This design was run with a modified .lib file in place of the original IHP SG13G2 PDK's. Gate delays, capacitances and power were changed (see the excerpt below), so these are not the results of the original IHP SG13G2. The PDK's .lef, .gds and wire RC files are unchanged.

<file path="src/rtl/dsp_pkg.sv">
`default_nettype none
// ============================================================================
//  Module   : dsp_pkg
//  Brief    : Shared constants and helpers for the A/D pre-adder front end.
//  Revision : 1.0 - initial release
// ============================================================================
package dsp_pkg;

    localparam int IM_A1_SEL = 0;
    localparam int IM_A_ZERO = 1;
    localparam int IM_D_EN   = 2;
    localparam int IM_SUB    = 3;

    function automatic longint sat_max(input int m_width);
        return (longint'(1) <<< (m_width - 1)) - 1;
    endfunction

    function automatic longint sat_min(input int m_width);
        return -(longint'(1) <<< (m_width - 1));
    endfunction

    // Edges from in_valid to out_valid, measured with the A tap on AMUX
    function automatic int preadd_latency(input int a_depth, input int ad_depth, input int use_dport);
        return a_depth + ((use_dport != 0) ? ad_depth : 0);
    endfunction

endpackage
`default_nettype wire

</file>
<file path="src/rtl/delay_line_ce.sv">
`default_nettype none
// ============================================================================
//  Module   : delay_line_ce
//  Brief    : Clock-enabled shift register with sync reset; DEPTH 0 is a wire.
//  Revision : 1.0 - initial release
// ============================================================================
module delay_line_ce #(
    parameter int WIDTH = 1,
    parameter int DEPTH = 1
) (
    input  logic             clk,
    input  logic             rst,
    input  logic             ce,
    input  logic [WIDTH-1:0] i_din,
    output logic [WIDTH-1:0] o_dout,
    output logic [WIDTH-1:0] o_stage0
);

    if (DEPTH == 0) begin : g_wire
        logic w_ctrl_unused;
        assign w_ctrl_unused = ^{clk, rst, ce};
        assign o_dout   = i_din;
        assign o_stage0 = i_din;
    end else begin : g_pipe
        logic [WIDTH-1:0] r_stage [DEPTH];

        always_ff @(posedge clk) begin
            if (rst) begin
                for (int i = 0; i < DEPTH; i++) begin
                    r_stage[i] <= '0;
                end
            end else if (ce) begin
                r_stage[0] <= i_din;
                for (int i = 1; i < DEPTH; i++) begin
                    r_stage[i] <= r_stage[i-1];
                end
            end
        end

        assign o_dout   = r_stage[DEPTH-1];
        assign o_stage0 = r_stage[0];
    end

endmodule
`default_nettype wire

</file>
<file path="src/rtl/preadd_pipe_gen.sv">
`default_nettype none
// ============================================================================
//  Module   : preadd_pipe_gen
//  Brief    : A/D operand front end with pre-adder and valid-token tracking.
//             Optional macro PREADD_SAT_EN: saturating pre-adder + preadd_ovf.
//  Revision : 1.0 - initial release
// ============================================================================
module preadd_pipe_gen
    import dsp_pkg::*;
#(
    parameter int A_WIDTH    = 30,
    parameter int M_WIDTH    = 25,
    parameter int A_DEPTH    = 2,
    parameter int D_DEPTH    = 1,
    parameter int AD_DEPTH   = 1,
    parameter int USE_DPORT  = 1,
    parameter int INMODE_REG = 1
) (
    input  logic               clk,
    input  logic               rst,
    input  logic               ce,
    input  logic               a_input_sel,
    input  logic [A_WIDTH-1:0] A,
    input  logic [A_WIDTH-1:0] ACIN,
    input  logic [M_WIDTH-1:0] D,
    input  logic [3:0]         IN_MODE,
    input  logic               in_valid,
    output logic [A_WIDTH-1:0] AMUX,
    output logic [A_WIDTH-1:0] ACOUT,
    output logic [M_WIDTH-1:0] A_MULT,
    output logic               out_valid
`ifdef PREADD_SAT_EN
    ,
    output logic               preadd_ovf
`endif
);

    localparam int c_LAT = preadd_latency(A_DEPTH, AD_DEPTH, USE_DPORT);

    logic [3:0]         w_im;
    logic [A_WIDTH-1:0] w_a_sel;
    logic [A_WIDTH-1:0] w_amux;
    logic [A_WIDTH-1:0] w_a_stage0;
    logic [A_WIDTH-1:0] w_tap;
    logic [M_WIDTH-1:0] w_a_pre;
    logic               w_v_stage0_unused;

    if (INMODE_REG != 0) begin : g_im_reg
        logic [3:0] r_im;
        always_ff @(posedge clk) begin
            if (rst) begin
                r_im <= '0;
            end else if (ce) begin
                r_im <= IN_MODE;
            end
        end
        assign w_im = r_im;
    end else begin : g_im_comb
        assign w_im = IN_MODE;
    end

    assign w_a_sel = a_input_sel ? A : ACIN;

    delay_line_ce #(
        .WIDTH (A_WIDTH),
        .DEPTH (A_DEPTH)
    ) u_a_pipe (
        .clk      (clk),
        .rst      (rst),
        .ce       (ce),
        .i_din    (w_a_sel),
        .o_dout   (w_amux),
        .o_stage0 (w_a_stage0)
    );

    assign AMUX  = w_amux;
    assign ACOUT = w_amux;

    // Early tap only exists when there is a distinct first stage to pick
    if (A_DEPTH >= 2) begin : g_tap_sel
        assign w_tap = w_im[IM_A1_SEL] ? w_a_stage0 : w_amux;
    end else begin : g_tap_amux
        logic w_tap_unused;
        assign w_tap_unused = ^{w_im[IM_A1_SEL], w_a_stage0};
        assign w_tap = w_amux;
    end

    if (A_WIDTH > M_WIDTH) begin : g_tap_trunc
        logic w_tap_hi_unused;
        assign w_tap_hi_unused = ^w_tap[A_WIDTH-1:M_WIDTH];
    end

    assign w_a_pre = w_im[IM_A_ZERO] ? '0 : w_tap[M_WIDTH-1:0];

    if (USE_DPORT != 0) begin : g_dport
        logic [M_WIDTH-1:0] w_d_last;
        logic [M_WIDTH-1:0] w_d_stage0_unused;
        logic [M_WIDTH-1:0] w_d_pre;
        logic [M_WIDTH-1:0] w_sum;

        delay_line_ce #(
            .WIDTH (M_WIDTH),
            .DEPTH (D_DEPTH)
        ) u_d_pipe (
            .clk      (clk),
            .rst      (rst),
            .ce       (ce),
            .i_din    (D),
            .o_dout   (w_d_last),
            .o_stage0 (w_d_stage0_unused)
        );

        assign w_d_pre = w_im[IM_D_EN] ? w_d_last : '0;

`ifdef PREADD_SAT_EN
        localparam logic [M_WIDTH-1:0] c_SAT_MAX = M_WIDTH'(sat_max(M_WIDTH));
        localparam logic [M_WIDTH-1:0] c_SAT_MIN = M_WIDTH'(sat_min(M_WIDTH));
        logic [M_WIDTH:0] w_sum_wide;
        logic             w_ovf;

        assign w_sum_wide = w_im[IM_SUB]
                          ? ({w_d_pre[M_WIDTH-1], w_d_pre} - {w_a_pre[M_WIDTH-1], w_a_pre})
                          : ({w_d_pre[M_WIDTH-1], w_d_pre} + {w_a_pre[M_WIDTH-1], w_a_pre});
        // Top two bits disagree exactly when the true result left the M_WIDTH range
        assign w_ovf = w_sum_wide[M_WIDTH] ^ w_sum_wide[M_WIDTH-1];
        assign w_sum = !w_ovf ? w_sum_wide[M_WIDTH-1:0]
                     : (w_sum_wide[M_WIDTH] ? c_SAT_MIN : c_SAT_MAX);
`else
        assign w_sum = w_im[IM_SUB] ? (w_d_pre - w_a_pre) : (w_d_pre + w_a_pre);
`endif

        if (AD_DEPTH != 0) begin : g_ad_reg
            logic [M_WIDTH-1:0] r_ad;
            always_ff @(posedge clk) begin
                if (rst) begin
                    r_ad <= '0;
                end else if (ce) begin
                    r_ad <= w_sum;
                end
            end
            assign A_MULT = r_ad;
`ifdef PREADD_SAT_EN
            logic r_ovf;
            always_ff @(posedge clk) begin
                if (rst) begin
                    r_ovf <= 1'b0;
                end else if (ce) begin
                    r_ovf <= w_ovf;
                end
            end
            assign preadd_ovf = r_ovf;
`endif
        end else begin : g_ad_comb
            assign A_MULT = w_sum;
`ifdef PREADD_SAT_EN
            assign preadd_ovf = w_ovf;
`endif
        end
    end else begin : g_no_dport
        logic w_dport_unused;
        assign w_dport_unused = ^{D, w_im[IM_D_EN], w_im[IM_SUB]};
        assign A_MULT = w_a_pre;
`ifdef PREADD_SAT_EN
        assign preadd_ovf = 1'b0;
`endif
    end

    delay_line_ce #(
        .WIDTH (1),
        .DEPTH (c_LAT)
    ) u_valid_pipe (
        .clk      (clk),
        .rst      (rst),
        .ce       (ce),
        .i_din    (in_valid),
        .o_dout   (out_valid),
        .o_stage0 (w_v_stage0_unused)
    );

endmodule
`default_nettype wire

</file>
<file path="config.mk">
export PLATFORM = ihp-sg13g2
export DESIGN_NAME = preadd_pipe_gen
export DESIGN_NICKNAME = d
export VERILOG_FILES = /design/src/rtl/dsp_pkg.sv /design/src/rtl/delay_line_ce.sv /design/src/rtl/preadd_pipe_gen.sv
export SDC_FILE = /design/constraint.sdc
export NUM_CORES = 1
export LEC_CHECK = 0
export BUFFER_PORTS_ARGS = -buffer_cell sg13g2_buf_2
export CAP_MARGIN = 20
export CELL_PAD_IN_SITES_DETAIL_PLACEMENT = 0
export CELL_PAD_IN_SITES_GLOBAL_PLACEMENT = 2
export CORE_MARGIN = 20
export CORE_UTILIZATION = 38
export DETAILED_ROUTE_END_ITERATION = 8
export GPL_TIMING_DRIVEN = 0
export LIB_FILES = /design/modified/sg13g2_stdcell_typ_1p20V_25C.lib
export MAX_ROUTING_LAYER = Metal4
export PLACE_DENSITY_LB_ADDON = 0.1
export SETUP_SLACK_MARGIN = 0.02
export SYNTH_ARGS = -nofsm -noshare
export SYNTH_HDL_FRONTEND = slang
export SYNTH_SLANG_ARGS = --single-unit
export TNS_END_PERCENT = 20
</file>
<file path="constraint.sdc">
create_clock -name clk -period 5.75 [get_ports clk]
set_input_delay 0.575 -clock clk [delete_from_list [all_inputs] [get_ports clk]]
set_output_delay 0.575 -clock clk [all_outputs]
set_load 0.01 [all_outputs]
</file>
<file path="ihp-sg13g2_excerpts/config.mk">
# Some lines of ihp-sg13g2/config.mk
# A value set with ?= is a default, which the design's own settings replace.
export DONT_USE_CELLS += \
sg13g2_lgcp_1 \
sg13g2_sighold \
sg13g2_slgcp_1 \
sg13g2_dfrbp_2
export IO_PLACER_V ?= Metal2
export IO_PLACER_H ?= Metal3
export MIN_ROUTING_LAYER    ?= Metal2
export MAX_ROUTING_LAYER    ?= Metal5
</file>
<file path="ihp-sg13g2_excerpts/tech.lef">
# Some lines of ihp-sg13g2/lef/sg13g2_tech.lef
LAYER Metal2
  TYPE ROUTING ;
  DIRECTION VERTICAL ;
  PITCH 0.48 ;
  WIDTH 0.20 ;
END Metal2
LAYER Metal3
  TYPE ROUTING ;
  DIRECTION HORIZONTAL ;
  PITCH 0.42 ;
  WIDTH 0.20 ;
END Metal3
LAYER Metal4
  TYPE ROUTING ;
  DIRECTION VERTICAL ;
  PITCH 0.48 ;
  WIDTH 0.20 ;
END Metal4
LAYER Metal5
  TYPE ROUTING ;
  DIRECTION HORIZONTAL ;
  PITCH 0.42 ;
  WIDTH 0.20 ;
END Metal5
# Some lines of ihp-sg13g2/lef/sg13g2_stdcell.lef
SITE CoreSite
  CLASS CORE ;
  SIZE 0.48 BY 3.78 ;
END CoreSite
</file>
<file path="ihp-sg13g2_excerpts/setRC.tcl">
# Some lines of ihp-sg13g2/setRC.tcl
# kohm/um and pF/um, for estimates until the routed wires are extracted.
set_layer_rc -layer Metal2 -resistance 2.53519E-03 -capacitance 1.69121E-04
set_layer_rc -layer Metal3 -resistance 1.54329E-03 -capacitance 1.82832E-04
set_layer_rc -layer Metal4 -resistance 6.31424E-04 -capacitance 1.66454E-04
set_layer_rc -layer Metal5 -resistance 6.84051E-04 -capacitance 8.57431E-05
set_wire_rc -signal -resistance 2.07259E-03 -capacitance 1.73072E-04
set_wire_rc -clock -resistance 2.48603E-03 -capacitance 1.44812E-04
</file>
<file path="ihp-sg13g2_excerpts/modified/cells.lib">
/* modified .lib: these are not the original PDK's values */
/* Excerpt of the modified library that the flow read. Cells: for some kinds of gate, the type with
   the most instances after synthesis of run 1. It also covers part of the worst setup path after
   layout of run 1. Some of that path's arcs have their delay table, with only the index points near
   the path's slews and loads. Of an arc's conditions, only those that set its delay on the path are
   kept. The other tables are samples, cut to their first index points. Everything else is left out.
   */
/* /design/modified/sg13g2_stdcell_typ_1p20V_25C.lib (modified) */
library (sg13g2_stdcell_typ_1p20V_25C) {
  delay_model : table_lookup;
  capacitive_load_unit (1,pf);
  leakage_power_unit : "1pW";
  time_unit : "1ns";
  voltage_unit : "1V";
  nom_voltage : 1.2;
  power_lut_template (POWER_7x7ds1) {
    variable_1 : input_transition_time;
    variable_2 : total_output_net_capacitance;
  }
  lu_table_template (TIMING_DELAY_7x7ds1) {
    variable_1 : input_net_transition;
    variable_2 : total_output_net_capacitance;
  }
  power_lut_template (passive_POWER_7x1ds1) {
    variable_1 : input_transition_time;
  }
  cell (sg13g2_a21o_1) {
    area : 12.7008;
    pin (X) {
      direction : "output";
      function : "((A1*A2)+B1)";
      timing () {
        related_pin : "A2";
        timing_sense : positive_unate;
        timing_type : combinational;
        when : "!B1";
        cell_fall (TIMING_DELAY_7x7ds1) {
          index_1 ("0.0186, 0.0966");
          index_2 ("0.001, 0.0234");
          values ( \
            "0.10357, 0.169984", \
            "0.135758, 0.20285" \
          );
        }
      }
    }
    pin (A1) {
      direction : "input";
      capacitance : 0.00250017;
      rise_capacitance : 0.00249318;
      fall_capacitance : 0.00250717;
    }
    pin (A2) {
      direction : "input";
      capacitance : 0.00258275;
      rise_capacitance : 0.00262328;
      fall_capacitance : 0.00254222;
    }
    pin (B1) {
      direction : "input";
      capacitance : 0.0024211;
      rise_capacitance : 0.00248028;
      fall_capacitance : 0.00236193;
    }
  }
  cell (sg13g2_a21oi_1) {
    area : 9.072;
    cell_leakage_power : 88.1473;
    pin (Y) {
      direction : "output";
      function : "!((A1*A2)+B1)";
    }
    pin (A1) {
      direction : "input";
      capacitance : 0.00277281;
      rise_capacitance : 0.00274705;
      fall_capacitance : 0.00279857;
    }
    pin (A2) {
      direction : "input";
      capacitance : 0.00280553;
      rise_capacitance : 0.00284815;
      fall_capacitance : 0.00276291;
    }
    pin (B1) {
      direction : "input";
      capacitance : 0.00264803;
      rise_capacitance : 0.0027129;
      fall_capacitance : 0.00258317;
    }
  }
  cell (sg13g2_and2_1) {
    area : 9.072;
    cell_leakage_power : 143.114;
    pin (X) {
      direction : "output";
      function : "(A*B)";
      timing () {
        related_pin : "A";
        timing_sense : positive_unate;
        timing_type : combinational;
        cell_rise (TIMING_DELAY_7x7ds1) {
          index_1 ("0.0186, 0.0966");
          index_2 ("0.001, 0.0234");
          values ( \
            "0.0981203, 0.199921", \
            "0.145761, 0.249003" \
          );
        }
      }
    }
    pin (A) {
      direction : "input";
      capacitance : 0.00185607;
      rise_capacitance : 0.00185739;
      fall_capacitance : 0.00185474;
    }
    pin (B) {
      direction : "input";
      capacitance : 0.00185137;
      rise_capacitance : 0.00189033;
      fall_capacitance : 0.0018124;
    }
  }
  cell (sg13g2_buf_1) {
    area : 7.2576;
    cell_leakage_power : 135.69;
    pin (X) {
      direction : "output";
      function : "A";
      timing () {
        related_pin : "A";
        timing_sense : positive_unate;
        timing_type : combinational;
        cell_rise (TIMING_DELAY_7x7ds1) {
          index_1 ("0.0186, 0.0966");
          index_2 ("0.039, 0.0648, 0.108");
          values ( \
            "0.157302, 0.228511, 0.347459", \
            "0.190946, 0.262043, 0.381174" \
          );
        }
      }
      internal_power () {
        related_pin : "A";
        rise_power (POWER_7x7ds1) {
          index_1 ("0.0186, 0.0966, 0.174");
          index_2 ("0.001, 0.0234, 0.039");
          values ( \
            "0.00582871, 0.00624691, 0.00623617", \
            "0.00555191, 0.00589469, 0.00597303", \
            "0.00559066, 0.00584212, 0.00585091" \
          );
        }
      }
    }
    pin (A) {
      direction : "input";
      capacitance : 0.00185598;
      rise_capacitance : 0.00188004;
      fall_capacitance : 0.00183192;
    }
  }
  cell (sg13g2_dfrbpq_1) {
    area : 48.9888;
    cell_leakage_power : 576.883;
    pin (Q) {
      direction : "output";
      function : "IQ";
      timing () {
        related_pin : "CLK";
        timing_sense : non_unate;
        timing_type : rising_edge;
        cell_rise (TIMING_DELAY_7x7ds1) {
          index_1 ("0.0186, 0.0966, 0.174");
          index_2 ("0.001, 0.0234, 0.039");
          values ( \
            "0.139118, 0.197185, 0.235736", \
            "0.172556, 0.231135, 0.269789", \
            "0.195401, 0.253873, 0.292517" \
          );
        }
      }
    }
    pin (CLK) {
      direction : "input";
      capacitance : 0.00199417;
      rise_capacitance : 0.00213793;
      fall_capacitance : 0.00182645;
      internal_power () {
        rise_power (passive_POWER_7x1ds1) {
          index_1 ("0.0186, 0.0966");
          values ( \
            "0.00839557, 0.00810198" \
          );
        }
      }
    }
    pin (D) {
      direction : "input";
      capacitance : 0.00102213;
      rise_capacitance : 0.00101486;
      fall_capacitance : 0.0010294;
    }
    pin (RESET_B) {
      direction : "input";
      capacitance : 0.0036624;
      rise_capacitance : 0.00366954;
      fall_capacitance : 0.00365643;
    }
    ff (IQ,IQN) {
      clear : "RESET_B'";
      clocked_on : "CLK";
      next_state : "D";
    }
  }
  cell (sg13g2_inv_1) {
    area : 5.4432;
    cell_leakage_power : 40.9521;
    pin (Y) {
      direction : "output";
      function : "!(A)";
      timing () {
        related_pin : "A";
        timing_sense : negative_unate;
        timing_type : combinational;
        cell_fall (TIMING_DELAY_7x7ds1) {
          index_1 ("0.174, 0.3294");
          index_2 ("0.001, 0.0234");
          values ( \
            "0.0403254, 0.121516", \
            "0.0511745, 0.162272" \
          );
        }
      }
    }
    pin (A) {
      direction : "input";
      capacitance : 0.00192119;
      rise_capacitance : 0.00195586;
      fall_capacitance : 0.00188653;
    }
  }
  cell (sg13g2_mux2_1) {
    area : 18.144;
    cell_leakage_power : 209.388;
    pin (X) {
      direction : "output";
      function : "(!S*A0)+(S*A1)";
      timing () {
        related_pin : "A0";
        timing_sense : positive_unate;
        timing_type : combinational;
        cell_rise (TIMING_DELAY_7x7ds1) {
          index_1 ("0.0186, 0.0966, 0.174");
          index_2 ("0.001, 0.0234, 0.039");
          values ( \
            "0.0660981, 0.125182, 0.16232", \
            "0.0958103, 0.155173, 0.192392", \
            "0.116029, 0.176139, 0.213477" \
          );
        }
      }
    }
    pin (A0) {
      direction : "input";
      capacitance : 0.00241908;
      rise_capacitance : 0.00245602;
      fall_capacitance : 0.00238213;
    }
    pin (A1) {
      direction : "input";
      capacitance : 0.00250961;
      rise_capacitance : 0.0025464;
      fall_capacitance : 0.00247282;
    }
    pin (S) {
      direction : "input";
      capacitance : 0.00439377;
      rise_capacitance : 0.00443403;
      fall_capacitance : 0.00435351;
    }
  }
  cell (sg13g2_nand2_1) {
    area : 7.2576;
    cell_leakage_power : 53.6221;
    pin (Y) {
      direction : "output";
      function : "!(A*B)";
      internal_power () {
        related_pin : "B";
        rise_power (POWER_7x7ds1) {
          index_1 ("0.0186, 0.0966");
          index_2 ("0.001, 0.0234, 0.039");
          values ( \
            "0.00187979, 0.00202197, 0.00199818", \
            "0.00173278, 0.00189078, 0.00189579" \
          );
        }
      }
    }
    pin (A) {
      direction : "input";
      capacitance : 0.00253962;
      rise_capacitance : 0.00257632;
      fall_capacitance : 0.00250291;
    }
    pin (B) {
      direction : "input";
      capacitance : 0.00262075;
      rise_capacitance : 0.00272451;
      fall_capacitance : 0.00251698;
    }
  }
  cell (sg13g2_nand4_1) {
    area : 10.8864;
    pin (Y) {
      direction : "output";
      function : "!(A*B*C*D)";
      timing () {
        related_pin : "D";
        timing_sense : negative_unate;
        timing_type : combinational;
        cell_fall (TIMING_DELAY_7x7ds1) {
          index_1 ("0.0186, 0.0966, 0.174, 0.3294");
          index_2 ("0.001, 0.0234");
          values ( \
            "0.0970589, 0.305241", \
            "0.127289, 0.339282", \
            "0.148005, 0.36672", \
            "0.178413, 0.414198" \
          );
        }
      }
    }
    pin (A) {
      direction : "input";
      capacitance : 0.00252651;
      rise_capacitance : 0.00255417;
      fall_capacitance : 0.00249883;
    }
    pin (B) {
      direction : "input";
      capacitance : 0.0026491;
      rise_capacitance : 0.00273414;
      fall_capacitance : 0.00256405;
    }
    pin (C) {
      direction : "input";
      capacitance : 0.00266558;
      rise_capacitance : 0.00276181;
      fall_capacitance : 0.00256935;
    }
    pin (D) {
      direction : "input";
      capacitance : 0.00263942;
      rise_capacitance : 0.00274672;
      fall_capacitance : 0.00253213;
    }
  }
  cell (sg13g2_nor2_1) {
    area : 7.2576;
    cell_leakage_power : 48.0956;
    pin (Y) {
      direction : "output";
      function : "!(A+B)";
      timing () {
        related_pin : "A";
        timing_sense : negative_unate;
        timing_type : combinational;
        cell_rise (TIMING_DELAY_7x7ds1) {
          index_1 ("0.0186, 0.0966");
          index_2 ("0.001, 0.0234, 0.039");
          values ( \
            "0.0436258, 0.179834, 0.273204", \
            "0.068235, 0.212202, 0.305886" \
          );
        }
      }
    }
    pin (A) {
      direction : "input";
      capacitance : 0.00273661;
      rise_capacitance : 0.00271096;
      fall_capacitance : 0.00276226;
    }
    pin (B) {
      direction : "input";
      capacitance : 0.00262715;
      rise_capacitance : 0.00269349;
      fall_capacitance : 0.00256081;
    }
  }
  cell (sg13g2_o21ai_1) {
    area : 9.072;
    cell_leakage_power : 82.316;
    pin (Y) {
      direction : "output";
      function : "!((A1+A2)*B1)";
      timing () {
        related_pin : "A1";
        timing_sense : negative_unate;
        timing_type : combinational;
        cell_rise (TIMING_DELAY_7x7ds1) {
          index_1 ("0.0186, 0.0966, 0.174");
          index_2 ("0.001, 0.0234");
          values ( \
            "0.0909044, 0.304133", \
            "0.129674, 0.348204", \
            "0.154882, 0.38592" \
          );
        }
      }
    }
    pin (A1) {
      direction : "input";
      capacitance : 0.00323669;
      rise_capacitance : 0.00332561;
      fall_capacitance : 0.00314776;
    }
    pin (A2) {
      direction : "input";
      capacitance : 0.00320698;
      rise_capacitance : 0.00338644;
      fall_capacitance : 0.00302751;
    }
    pin (B1) {
      direction : "input";
      capacitance : 0.00308124;
      rise_capacitance : 0.00316764;
      fall_capacitance : 0.00299485;
    }
  }
  cell (sg13g2_or2_1) {
    area : 9.072;
    cell_leakage_power : 127.533;
    pin (X) {
      direction : "output";
      function : "(A+B)";
      timing () {
        related_pin : "A";
        timing_sense : positive_unate;
        timing_type : combinational;
        cell_rise (TIMING_DELAY_7x7ds1) {
          index_1 ("0.0186, 0.0966, 0.174");
          index_2 ("0.001, 0.0234");
          values ( \
            "0.0636944, 0.138245", \
            "0.105689, 0.180832", \
            "0.132772, 0.208896" \
          );
        }
      }
    }
    pin (A) {
      direction : "input";
      capacitance : 0.001975;
      rise_capacitance : 0.00196744;
      fall_capacitance : 0.00198255;
    }
    pin (B) {
      direction : "input";
      capacitance : 0.0018377;
      rise_capacitance : 0.00187917;
      fall_capacitance : 0.00179622;
    }
  }
  cell (sg13g2_tiehi) {
    area : 7.2576;
    cell_leakage_power : 73.1633;
    pin (L_HI) {
      direction : "output";
      function : "1";
    }
  }
  cell (sg13g2_xnor2_1) {
    area : 14.5152;
    cell_leakage_power : 126.599;
    pin (Y) {
      direction : "output";
      function : "!(A^B)";
      timing () {
        related_pin : "A";
        timing_sense : non_unate;
        timing_type : combinational;
        cell_rise (TIMING_DELAY_7x7ds1) {
          index_1 ("0.0186, 0.0966");
          index_2 ("0.001, 0.0234");
          values ( \
            "0.0571159, 0.195736", \
            "0.0860347, 0.229512" \
          );
        }
      }
    }
    pin (A) {
      direction : "input";
      capacitance : 0.00505961;
      rise_capacitance : 0.00508948;
      fall_capacitance : 0.00502974;
    }
    pin (B) {
      direction : "input";
      capacitance : 0.00457948;
      rise_capacitance : 0.00459865;
      fall_capacitance : 0.00456031;
    }
  }
}
</file>
Results with the modified .lib:
Use of the excerpt's cells after synthesis of run 1
{"lib_cell": "nand2_1", "n": 209, "area_um2": 1516.8}
{"lib_cell": "buf_1", "n": 155, "area_um2": 1124.9}
{"lib_cell": "nor2_1", "n": 137, "area_um2": 994.3}
{"lib_cell": "dfrbpq_1", "n": 117, "area_um2": 5731.7}
{"lib_cell": "a21oi_1", "n": 116, "area_um2": 1052.4}
{"lib_cell": "mux2_1", "n": 61, "area_um2": 1106.8}
{"lib_cell": "o21ai_1", "n": 61, "area_um2": 553.4}
{"lib_cell": "xnor2_1", "n": 45, "area_um2": 653.2}
{"lib_cell": "and2_1", "n": 29, "area_um2": 263.1}
{"lib_cell": "inv_1", "n": 26, "area_um2": 141.5}
{"lib_cell": "a21o_1", "n": 15, "area_um2": 190.5}
{"lib_cell": "nand4_1", "n": 15, "area_um2": 163.3}
{"lib_cell": "or2_1", "n": 14, "area_um2": 127.0}
{"lib_cell": "tiehi", "n": 1, "area_um2": 7.3}
{"lib_cell": "other types (23)", "n": 222, "area_um2": 2503.3}
{"lib_cell": "total", "n": 1223, "area_um2": 16129.4}

Worst setup path after layout of run 1, arc by arc
With extracted wires. A load is pins plus wire; the timer also models wire resistance, so a delay can differ from the table's value at that load.
{"block": "layout_path_start", "path_type": "flip-flop to flip-flop", "launch_clock_arrival_ns": 0.3323}
{"lib_cell": "dfrbpq_1", "pins": "CLK to Q", "edge_in_out": "rise to rise", "input_wire_delay_ns": 0.0000, "in_slew_ns": 0.0219, "fanout": 3, "load_cap_pF": 0.0138, "arc_delay_ns": 0.1736}
{"lib_cell": "buf_2", "pins": "A to X", "edge_in_out": "rise to rise", "input_wire_delay_ns": 0.0000, "in_slew_ns": 0.0574, "fanout": 3, "load_cap_pF": 0.0133, "arc_delay_ns": 0.0927}
{"lib_cell": "buf_1", "pins": "A to X", "edge_in_out": "rise to rise", "input_wire_delay_ns": 0.0001, "in_slew_ns": 0.0385, "fanout": 8, "load_cap_pF": 0.0482, "arc_delay_ns": 0.1904}
{"lib_cell": "inv_1", "pins": "A to Y", "edge_in_out": "rise to fall", "input_wire_delay_ns": 0.0016, "in_slew_ns": 0.1989, "fanout": 3, "load_cap_pF": 0.0093, "arc_delay_ns": 0.0737}
{"lib_cell": "buf_2", "pins": "A to X", "edge_in_out": "fall to fall", "input_wire_delay_ns": 0.0001, "in_slew_ns": 0.0527, "fanout": 3, "load_cap_pF": 0.0212, "arc_delay_ns": 0.1031}
{"lib_cell": "buf_1", "pins": "A to X", "edge_in_out": "fall to fall", "input_wire_delay_ns": 0.0002, "in_slew_ns": 0.0444, "fanout": 8, "load_cap_pF": 0.0396, "arc_delay_ns": 0.1535}
{"lib_cell": "o21ai_1", "pins": "B1 to Y", "edge_in_out": "fall to rise", "input_wire_delay_ns": 0.0002, "in_slew_ns": 0.1261, "fanout": 5, "load_cap_pF": 0.0179, "arc_delay_ns": 0.1832}
{"lib_cell": "nand4_1", "pins": "D to Y", "edge_in_out": "rise to fall", "input_wire_delay_ns": 0.0001, "in_slew_ns": 0.2790, "fanout": 1, "load_cap_pF": 0.0083, "arc_delay_ns": 0.2431}
{"lib_cell": "buf_1", "pins": "A to X", "edge_in_out": "fall to fall", "input_wire_delay_ns": 0.0001, "in_slew_ns": 0.1618, "fanout": 3, "load_cap_pF": 0.0204, "arc_delay_ns": 0.1507}
{"lib_cell": "buf_2", "pins": "A to X", "edge_in_out": "fall to fall", "input_wire_delay_ns": 0.0004, "in_slew_ns": 0.0729, "fanout": 3, "load_cap_pF": 0.0115, "arc_delay_ns": 0.0996}
{"lib_cell": "buf_1", "pins": "A to X", "edge_in_out": "fall to fall", "input_wire_delay_ns": 0.0001, "in_slew_ns": 0.0311, "fanout": 8, "load_cap_pF": 0.0389, "arc_delay_ns": 0.1462}
{"lib_cell": "o21ai_1", "pins": "A1 to Y", "edge_in_out": "fall to rise", "input_wire_delay_ns": 0.0008, "in_slew_ns": 0.1242, "fanout": 1, "load_cap_pF": 0.0064, "arc_delay_ns": 0.1926}
{"lib_cell": "[4 not listed]"}
{"lib_cell": "nand4_1", "pins": "D to Y", "edge_in_out": "rise to fall", "input_wire_delay_ns": 0.0000, "in_slew_ns": 0.0565, "fanout": 1, "load_cap_pF": 0.0071, "arc_delay_ns": 0.1692}
{"lib_cell": "a221oi_1", "pins": "C1 to Y", "edge_in_out": "fall to rise", "input_wire_delay_ns": 0.0001, "in_slew_ns": 0.1459, "fanout": 4, "load_cap_pF": 0.0247, "arc_delay_ns": 0.2985}
{"lib_cell": "o21ai_1", "pins": "A1 to Y", "edge_in_out": "rise to fall", "input_wire_delay_ns": 0.0007, "in_slew_ns": 0.3719, "fanout": 4, "load_cap_pF": 0.0226, "arc_delay_ns": 0.3520}
{"lib_cell": "o21ai_1", "pins": "B1 to Y", "edge_in_out": "fall to rise", "input_wire_delay_ns": 0.0002, "in_slew_ns": 0.2638, "fanout": 1, "load_cap_pF": 0.0037, "arc_delay_ns": 0.1229}
{"lib_cell": "nand3_1", "pins": "B to Y", "edge_in_out": "rise to fall", "input_wire_delay_ns": 0.0000, "in_slew_ns": 0.1076, "fanout": 1, "load_cap_pF": 0.0044, "arc_delay_ns": 0.1219}
{"lib_cell": "buf_2", "pins": "A to X", "edge_in_out": "fall to fall", "input_wire_delay_ns": 0.0000, "in_slew_ns": 0.0848, "fanout": 4, "load_cap_pF": 0.0215, "arc_delay_ns": 0.1186}
{"lib_cell": "a21o_1", "pins": "A1 to X", "edge_in_out": "fall to fall", "input_wire_delay_ns": 0.0002, "in_slew_ns": 0.0456, "fanout": 1, "load_cap_pF": 0.0028, "arc_delay_ns": 0.1106}
{"lib_cell": "buf_2", "pins": "A to X", "edge_in_out": "fall to fall", "input_wire_delay_ns": 0.0000, "in_slew_ns": 0.0277, "fanout": 5, "load_cap_pF": 0.0231, "arc_delay_ns": 0.0940}
{"lib_cell": "a21o_1", "pins": "A2 to X", "edge_in_out": "fall to fall", "input_wire_delay_ns": 0.0002, "in_slew_ns": 0.0467, "fanout": 1, "load_cap_pF": 0.0042, "arc_delay_ns": 0.1248}
{"lib_cell": "a221oi_1", "pins": "B2 to Y", "edge_in_out": "fall to rise", "input_wire_delay_ns": 0.0000, "in_slew_ns": 0.0326, "fanout": 2, "load_cap_pF": 0.0098, "arc_delay_ns": 0.1964}
{"lib_cell": "nand4_1", "pins": "D to Y", "edge_in_out": "rise to fall", "input_wire_delay_ns": 0.0002, "in_slew_ns": 0.1954, "fanout": 1, "load_cap_pF": 0.0031, "arc_delay_ns": 0.1727}
{"lib_cell": "nand3b_1", "pins": "B to Y", "edge_in_out": "fall to rise", "input_wire_delay_ns": 0.0000, "in_slew_ns": 0.0967, "fanout": 1, "load_cap_pF": 0.0022, "arc_delay_ns": 0.0719}
{"block": "layout_path_end", "arrival_ns": 4.5058, "required_time_ns": 5.9802, "path_slack_ns": 1.4743}

Results with the modified .lib:
==> summary.md, run 1 <==
| Metric | Value |
|---|---|
| Result of the run | `finished, violations left` |
| Violated checks | `fanout limit` |
| Peak clock frequency supported by timing | `between 200 and 250 MHz` |
| Worst path most repeated cell | `buf_2` |
| Vias in the first global route | `slightly below 10000` |
| Initial antenna violation count | `0` |
| Buffers & Inverters on Critical Path | `12` |
| Number of buffers added to fix hold violations after cts | `0` |
| Num rows | `between 50 and 60` |
| Start-to-end type of the worst setup path | `reg -> reg` |
| Worst hold path depth | `2` |
| First-pass GRT wire length | `roughly 69000 um` |
| Post-synthesis sequential element count | `117` |
| Most frequent cells in the layout | `buf_1 (226), nand2_1 (209), buf_2 (201), nor2_1 (137)` |
| Die Span Y | `246 um` |
| Endpoint type of the worst setup path | `register` |
| Clock latency reported for the late side of the worst-skew pair | `around 0.34 ns` |
| Initial standard-cell utilization of the core | `0.392` |
| Slowest CP cell | `o21ai_1` |
| Total count of hold-check failures in the final report | `0` |
| Level count of the clock H-tree | `5` |
| Number of buffers on the longest clock path | `3` |
| Setup repair after global routing missed its margin | `no` |
| Slew HR | `0.852` |
| WL/cell | `~28 um` |
| CTS Buf Count | `just under 50` |
| Postcts setup bufs | `0` |
| # DRC | `0` |
| N_taps | `0` |
| Gate count of the mapped netlist | `around 1200` |
| Number of sinks on the clock net | `approximately 120` |
| DRT antenna net count | `0` |
| Post-layout nets | `about 1700` |
| Post-detail-place hpwl | `approximately 37000 um` |
| Top fanout value on the critical path | `8` |
| Violation count after the first detailed-routing iteration | `approximately 450` |
| Weighted congestion reported at the end of routability-driven placement | `just under 0.7` |
| Average via count per standard cell | `about 5.6` |
| Min Tclk post-route | `around 4.3 ns` |
| CTS Root Buffer Type | `buf_8` |
| Crit-path leading delay family | `compound AO/OA/AOI/OAI gates` |
| Worst stage delay on the critical path | `roughly 0.35 ns` |
| Depth of the worst register-to-register path | `27` |
| Path category of the worst min-delay check | `reg -> reg` |
| Number of warning messages in the yosys log | `1` |
| Sequential cell area fraction in the yosys report | `0.355` |
| Arrival time reported for the critical path endpoint | `about 4.5 ns` |
| Post-synthesis cell area | `roughly 16000 um^2` |
| Synth Area per Inst | `between 10 and 15 um^2` |
| Leakage power total | `between 1.5 and 2 uW` |
| Fin Clk Skew | `around 0.013 ns` |
| DRT Pass-1 Iters | `4` |
| Clock slew at the register clock pins of the worst setup and hold paths | `about 0.02 ns` |
| Overflow after GRT | `0` |
| Share of the cycle needed by the critical path after routing | `0.744` |
| Die Area | `between 60000 and 70000 um^2` |
| Measured slew at the worst slew-check pin | `roughly 0.37 ns` |
| Via count | `around 9300` |
| Max-cap viol count | `0` |
| CTS tree | `built` |
| Count of unique library cells instantiated by Yosys | `37` |
| CP Depth | `27` |
| Max IR drop VDD | `just under 5 mV` |
| Post-route core utilization | `0.503` |
| Number of instances resized during post-cts repair | `0` |
| GRT Resource Usage Total | `0.138` |
| Worst EP required | `5.98 ns` |
| Number of slew-limit violations in the final report | `0` |
| IO Pins | `180` |
| Area growth, synth to finish | `28.3%` |
| Port Buffers | `176` |
| Largest net degree at the start of global routing | `17` |
| Ant. Diodes | `0` |
| Final routed wirelength across all metal layers | `roughly 46000 um` |
| Layout cell share with drive strength beyond 1 | `0.160` |
| Commonest non-fill, non-tap cell in the layout | `buf_1` |
| Startpoint types | `register` |
| Area of the core region | `just over 40000 um^2` |
| Max-fanout violation count | `1` |
| Post-route setup TNS | `0 ns` |
| Flop2flop setup slack | `around 1.5 ns` |
| Power density normalized to cell area | `~130 nW/um^2` |
| Setup-violating endpoint count in the final report | `0` |
| Horizontal die dimension | `246 um` |
path summary, 6_finish.rpt:
| path | from | endpoint |
|---|---|---|
| worst min-delay path | u_valid_pipe.g_pipe.r_stage[0][0] | u_valid_pipe.g_pipe.r_stage[0][1] |
| worst max register to register | g_im_reg.r_im[1] | A_MULT[22] |
| worst min register to register | u_valid_pipe.g_pipe.r_stage[0][0] | u_valid_pipe.g_pipe.r_stage[0][1] |
| worst max-delay path | g_im_reg.r_im[1] | A_MULT[22] |
cells by family after synthesis:
kind of cell,Yosys count,synth area share
simple gates,556,0.287
flops,117,0.355
compound gates,232,0.144
mux,63,0.0711
other cells,1,0.000450
xor+xnor,54,0.0486
buf+inv,200,0.0935
area by class of cell:
class | count | area [um^2]
clock buffers | 60 | 1600
tie cells | 117 | 849
multi-input cells | 905 | 8880
flip-flops and latches | 117 | 5730
plain buffers | 173 | 1360
inverters | 27 | 149
repair buffers | 247 | 2110
fillers | 2553 | 20500
worst reg2reg max path, delay by kind of cell, from the launching register on:
kind                      cells  stage delay, ns
and+or+nand+nor               6            0.85
buffers and inverters        12            1.45
DFF                           1            0.17
AOI/OAI and AO/OA             8            1.57
xor gates and xnor gates      1            0.11
synth_stat cells, drive strengths merged:
library cell | n | area share
nand2b | 8 | 0.0045
and3 | 11 | 0.0087
tiehi | 1 | 0.00045
o21ai | 61 | 0.034
a21o | 15 | 0.012
xor2 | 9 | 0.0081
and4 | 6 | 0.0054
mux2 | 63 | 0.071
or2 | 14 | 0.0079
nor2 | 139 | 0.063
or4 | 4 | 0.0036
dfrbpq | 117 | 0.36
nand3 | 21 | 0.012
or3 | 3 | 0.0024
nor2b | 11 | 0.0062
a22oi | 16 | 0.011
buf | 173 | 0.084
nor4 | 15 | 0.011
a221oi | 24 | 0.022
xnor2 | 45 | 0.040
and2 | 29 | 0.016
inv | 27 | 0.0092
a21oi | 116 | 0.065
nand3b | 9 | 0.0071
nor3 | 60 | 0.034
nand4 | 15 | 0.010
nand2 | 211 | 0.095
metal layers:
metal	global-route usage	routed length [um]	up-vias	part of all wire
Metal4	0.00294	1280	0	0.028
Metal5	-	0	-	0
Metal3	0.168	21100	152	0.46
Metal2	0.236	23400	4225	0.51
Metal1	-	-	4887	-
flip-flops by register name (all words and copies together), names as in the netlist:
register and count:
A_MULT 25, g_dport.u_d_pipe.g_pipe.r_stage 25, g_im_reg.r_im 4, u_a_pipe.g_pipe.r_stage 60
u_valid_pipe.g_pipe.r_stage 3
where the power goes:
part           internal (uW)  switching (uW)
clock network            875             302
logic                    212             298
registers                892            23.6
metrics by stage:
step	cell area (um^2)	std cells	hold WS (ns)	setup WS (ns)	power, uW
3_5_place_dp	19100	1586	0.271	1.53	1430
2_1_floorplan	17000	1339	0.253	2.58	1240
5_1_grt	20700	1646	0.291	1.11	2720
4_1_cts	20700	1646	0.277	1.51	2610
6_report	20700	1646	0.274	1.47	2600
3_3_place_gp	18600	1515	0.268	2.06	1410
No activity file was read; power rests on OpenSTA's default activity.
==> inputs of run 2 (changes only) <==
Settings changed: CORE_UTILIZATION 38 to 32.
Clock period 5.75 ns to 3.7 ns, I/O delays scaled along.
Results with the modified .lib:
==> run 2 against run 1 <==
- the flow still finishes with violations (fanout limit)
- cell count increased by 3.8%
- design area rose by 3.9%
- count of clock-buffer cells in the layout is the same
- combinational power increased by 74%
- worst setup slack got worse by 1.3 ns
- die area up 16%
==> summary.md, run 2 (synthesis gave the netlist of run 1 again) <==
| Metric | Value |
|---|---|
| Result of the run | `finished, violations left` |
| Violated checks | `fanout limit` |
| Most flops, register | `u_a_pipe.g_pipe.r_stage` |
| Detailed-routing wirelength on Metal2 | `24800 um` |
| CTS tree | `built` |
| Overflow after GRT | `0` |
| Worst path most repeated cell | `buf_1` |
| Post-layout nets | `1793` |
| Die Area | `70000 um^2` |
| N_taps | `0` |
| Slowest CP cell | `or4_1` |
| Num rows | `slightly below 60` |
| Non-filler cells in the finished layout | `1708` |
| First-pass GRT wire length | `approximately 72000 um` |
| Worst stage delay on the critical path | `0.25 ns` |
| Hold path startpoint | `D[17]` |
| Worst setup path startpoint | `g_im_reg.r_im[3]` |
| Sum of internal, switching and leakage power | `4150 uW` |
| Instance count after placement with tap cells included | `around 1600` |
| IO Pins | `180` |
| Port Buffers | `about 180` |
| Post-route cell area | `21500 um^2` |
| Area growth, synth to finish | `33.3%` |
| Measured slew at the worst slew-check pin | `~0.35 ns` |
| Total count of hold-check failures in the final report | `0` |
| CTS Root Buffer Type | `buf_8` |
| Share of the cycle needed by the critical path after routing | `0.950` |
| Endpoint type of the worst setup path | `register` |
| Max-fanout violation count | `1` |
| Power density normalized to cell area | `between 150 and 200 nW/um^2` |
| Top fanout value on the critical path | `8` |
| DRT Pass-1 Iters | `4` |
| Setup-violating endpoint count in the final report | `0` |
| Number of slew-limit violations in the final report | `0` |
| WL/cell | `28.7 um` |
| Area of the core region | `about 49000 um^2` |
| Buffers & Inverters on Critical Path | `11` |
| Number of filler instances in the final layout | `roughly 3200` |
| Post-detail-place hpwl | `~40000 um` |
| CP cell instances | `buf_1 > buf_1 > buf_1 > buf_1 > buf_1 > buf_1 > buf_1 > a21oi_1 > xnor2_1 > xnor2_1 > or4_1 > o21ai_1 > buf_2 > o21ai_1 > nand3_1 > buf_2 > a21o_1 > buf_8 > buf_1 > a221oi_1 > nor3_2 > mux2_1 > nor4_2` |
| Vias in the first global route | `around 9900` |
| Leakage power total | `about 2.2 uW` |
| Weighted congestion reported at the end of routability-driven placement | `0.684` |
| Slew HR | `0.860` |
| DRT antenna net count | `0` |
| Layout cell share with drive strength beyond 1 | `0.181` |
| Worst hold slack across all endpoints | `about 0.2 ns` |
| # DRC | `0` |
| Max-cap viol count | `0` |
| Clock latency reported for the late side of the worst-skew pair | `roughly 0.34 ns` |
| GRT Resource Usage Total | `0.127` |
| Max IR drop VDD | `~3.4 mV` |
| Horizontal die dimension | `265 um` |
| Arrival time reported for the critical path endpoint | `3.73 ns` |
| Worst r2r src | `g_im_reg.r_im[3]` |
| Largest net degree at the start of global routing | `17` |
| Via count | `9487` |
| Metal4 WL | `roughly 1600 um` |
| Most frequent cells in the layout | `buf_1 (263), buf_2 (212), nand2_1 (204), nor2_1 (136), tiehi (117)` |
| Number of buffers on the longest clock path | `3` |
| Path category of the worst min-delay check | `in -> reg` |
| Setup repair after global routing missed its margin | `yes` |
| Fin Clk Skew | `~0.014 ns` |
| Final routed wirelength across all metal layers | `just under 50000 um` |
| Initial antenna violation count | `0` |
| Number of sinks on the clock net | `around 120` |
| Flip-flop count of the largest register, all copies and words added | `60` |
| CTS Buf Count | `49` |
| Sequential cell area | `around 5700 um^2` |
| Ant. Diodes | `0` |
| Average via count per standard cell | `5.55` |
| Startpoint types | `register` |
| Level count of the clock H-tree | `5` |
| Area of combinational cells with multiple inputs | `roughly 9000 um^2` |
| Peak clock frequency supported by timing | `about 280 MHz` |
| Crit-path leading delay family | `buffers and inverters` |
| Worst EP required | `between 3 and 4 ns` |
| Commonest non-fill, non-tap cell in the layout | `buf_1` |
| Start-to-end type of the worst setup path | `reg -> reg` |
| Total length of routed Metal3 wires | `roughly 23000 um` |
| Die Span Y | `265 um` |
| Min Tclk post-route | `3.52 ns` |
| Clock slew at the register clock pins of the worst setup and hold paths | `around 0.02 ns` |
| Violation count after the first detailed-routing iteration | `between 400 and 500` |
| Initial standard-cell utilization of the core | `0.328` |
| Cell area reported after detailed placement | `19100 um^2` |
run 2: what timing repair did:
action                                 4_1_cts  5_1_grt
setup endpoints to repair                    9       12
endpoints found under the hold margin        0        0
resized for setup                           16       51
setup buffers                               21       44
hold buffers                                 0        0
pin swaps                                   13       45
run 2: stage by stage:
step / utilization / TNS, ns / worst slack (ns)
2_1_floorplan: - / 0 / 0.534
3_3_place_gp: 0.378 / -0.0392 / -0.0247
3_5_place_dp: 0.388 / -3.63 / -0.650
4_1_cts: 0.425 / 0 / 0.0194
5_1_grt: 0.438 / 0 / 0.00347
6_report: 0.438 / 0 / 0.184
run 2: path summary, 6_finish.rpt:
path	to	slack [ns]	cells past startpoint
worst min-delay path	g_dport.u_d_pipe.g_pipe.r_stage[0][17]	0.20	3
worst max register to register	A_MULT[24]	0.18	23
worst min register to register	u_a_pipe.g_pipe.r_stage[0][58]	0.27	2
worst max-delay path	A_MULT[24]	0.18	23
run 2: final cells by class:
cell class / instances / share of cell area
buffer: 171 / 0.0661
inverter: 27 / 0.00717
timing repair buffer: 311 / 0.129
tie: 117 / 0.0395
clock buffer: 60 / 0.0746
sequential: 117 / 0.267
multi-input combinational: 905 / 0.417
run 2: layer usage:
layer,part of all wire,GRT usage
Metal4,0.034,0.00317
Metal5,0,-
Metal3,0.46,0.153
Metal2,0.51,0.217
run 2: power breakdown:
part           internal (uW)  switching [uW]
clock                   1360             481
sequential              1390            37.9
combinational            392             494
run 2: tightest hold or removal path, stage by stage:
cell	delay, ns
buf_2	0.05
nand2_1	0.04
a21oi_1	0.05
==> inputs of run 3 (changes only) <==
Settings changed: CORE_UTILIZATION 32 to 38.
Clock period 3.7 ns to 4.4 ns, I/O delays scaled along.
Results with the modified .lib:
==> run 3 against run 2 <==
- the flow still finishes with violations (fanout limit)
- critical endpoint is now A_MULT[17]
- non-clock buffer count is 57 lower
- largest power group unchanged
- global-route usage is 1.2 points higher
- wire length is 6.5% lower
- maximum frequency is 13% lower
- design area is 3.6% lower
- combinational power is 24% lower
- first-iteration DRC count is 8.8% higher
==> summary.md, run 3 (synthesis gave the netlist of run 1 again) <==
| Metric | Value |
|---|---|
| Result of the run | `finished, violations left` |
| Violated checks | `fanout limit` |
| Top fanout value on the critical path | `8` |
| Startpoint types | `register` |
| DRT Pass-1 Iters | `4` |
| Start-to-end type of the worst setup path | `reg -> reg` |
| # DRC | `0` |
| Vias in the first global route | `about 10000` |
| Most flops, register | `u_a_pipe.g_pipe.r_stage` |
| Endpoint type of the worst setup path | `register` |
| Number of buffers on the longest clock path | `3` |
| Clock latency reported for the late side of the worst-skew pair | `0.34 ns` |
| Share of the cycle needed by the critical path after routing | `0.914` |
| Sequential cell area | `around 5700 um^2` |
| Level count of the clock H-tree | `5` |
| Area of combinational cells with multiple inputs | `~8900 um^2` |
| GRT Resource Usage Total | `0.138` |
| Violation count after the first detailed-routing iteration | `~490` |
| Post-route cell area | `about 21000 um^2` |
| Buffers & Inverters on Critical Path | `12` |
| Worst EP required | `between 4 and 5 ns` |
| WL/cell | `around 28 um` |
| Max IR drop VDD | `6.48 mV` |
| Die Area | `about 61000 um^2` |
| Flip-flop count of the largest register, all copies and words added | `60` |
| Final routed wirelength across all metal layers | `around 46000 um` |
| Worst path most repeated cell | `buf_1` |
| Max-cap viol count | `0` |
| Setup repair after global routing missed its margin | `no` |
| Max-fanout violation count | `1` |
| Horizontal die dimension | `about 250 um` |
| Crit-path leading delay family | `buffers and inverters` |
| Number of instances resized during post-cts repair | `0` |
| Layout cell share with drive strength beyond 1 | `0.161` |
| Arrival time reported for the critical path endpoint | `4.25 ns` |
| Slowest CP cell | `and4_1` |
| Path category of the worst min-delay check | `in -> reg` |
| IO Pins | `180` |
| CTS tree | `built` |
| Die Span Y | `246 um` |
| Area growth, synth to finish | `28.5%` |
| Clock slew at the register clock pins of the worst setup and hold paths | `0.02 ns` |
| Port Buffers | `between 150 and 200` |
| Largest net degree at the start of global routing | `17` |
| Slew HR | `0.856` |
| First-pass GRT wire length | `roughly 69000 um` |
| Overflow after GRT | `0` |
| CTS Buf Count | `between 40 and 50` |
| CTS Root Buffer Type | `buf_8` |
| Num rows | `53` |
| Number of slew-limit violations in the final report | `0` |
| Area of the core region | `roughly 41000 um^2` |
| Number of sinks on the clock net | `~120` |
| Initial standard-cell utilization of the core | `0.392` |
| Post-layout nets | `1736` |
| Ant. Diodes | `0` |
| Most frequent cells in the layout | `buf_1 (228), nand2_1 (209), buf_2 (204), nor2_1 (137)` |
| Peak clock frequency supported by timing | `between 200 and 250 MHz` |
| N_taps | `0` |
| Average via count per standard cell | `around 5.6` |
| Post-detail-place hpwl | `37300 um` |
| Weighted congestion reported at the end of routability-driven placement | `roughly 0.7` |
| Total count of hold-check failures in the final report | `0` |
| Via count | `~9300` |
| Initial antenna violation count | `0` |
| Commonest non-fill, non-tap cell in the layout | `buf_1` |
| Cell area reported after detailed placement | `between 15000 and 20000 um^2` |
| Flop2flop setup slack | `roughly 0.38 ns` |
| Measured slew at the worst slew-check pin | `0.360 ns` |
| Setup-violating endpoint count in the final report | `0` |
| Fin Clk Skew | `about 0.013 ns` |
| Min Tclk post-route | `roughly 4.0 ns` |
| Power density normalized to cell area | `164 nW/um^2` |
| Post-route setup TNS | `0 ns` |
| Leakage power total | `1.65 uW` |
| Number of filler instances in the final layout | `about 2600` |
| DRT antenna net count | `0` |
| Worst stage delay on the critical path | `0.28 ns` |
[run 3: cell types whose count changed in the layout (fill, tap and decap cells not counted), sizes merged]
cell / delta
buf: -57
[run 3: worst register-to-register path: cells and delay by family (launching register included)]
family | cells | stage delay, ns
buffers and inverters | 12 | 1.70
AO/OA/AOI/OAI | 9 | 1.26
flip-flops | 1 | 0.17
AND/OR/NAND/NOR | 5 | 0.80
[run 3: worst paths after layout]
kind	from	endpoint	cells after the start
worst max-delay path	g_im_reg.r_im[1]	A_MULT[17]	26
worst min-delay path	D[17]	g_dport.u_d_pipe.g_pipe.r_stage[0][17]	3
worst min register to register	u_valid_pipe.g_pipe.r_stage[0][0]	u_valid_pipe.g_pipe.r_stage[0][1]	2
worst max register to register	g_im_reg.r_im[1]	A_MULT[17]	26
[run 3: cell type report]
class | count | area share
Multi-Input combinational cell | 905 | 0.429
Sequential cell | 117 | 0.276
Timing Repair Buffer | 252 | 0.104
Clock buffer | 60 | 0.0774
Buffer | 173 | 0.0656
Tie cell | 117 | 0.0410
Inverter | 27 | 0.00718
[run 3: through the flow]
step | cells | worst slack [ns] | utilization | total power, uW | hold slack, ns
after floorplan | 1339 | 1.23 | - | 1620 | 0.253
after global placement | 1515 | 0.714 | 0.451 | 1840 | 0.268
after CTS | 1646 | 0.164 | 0.503 | 3410 | 0.252
final | 1651 | 0.379 | 0.504 | 3410 | 0.275
after global routing | 1651 | 0.0220 | 0.504 | 3560 | 0.232
after detailed placement | 1586 | 0.182 | 0.464 | 1870 | 0.271
[run 3: metal layers]
metal | GRT usage | wire [um] | vias to the layer above
Metal1 | - | - | 4900
Metal2 | 0.236 | 23400 | 4210
Metal3 | 0.168 | 21100 | 140
Metal4 | 0.00294 | 1270 | 0
Metal5 | - | 0 | -
[run 3: report_power, final]
group          switching, uW  internal (uW)
sequential              30.9           1170
combinational            390            280
clock                    395           1140
total                    816           2590
[run 3: repair_timing]
action,in CTS,in global routing
endpoints found under the setup margin,0,5
hold buffers,0,0
setup buffers,0,5
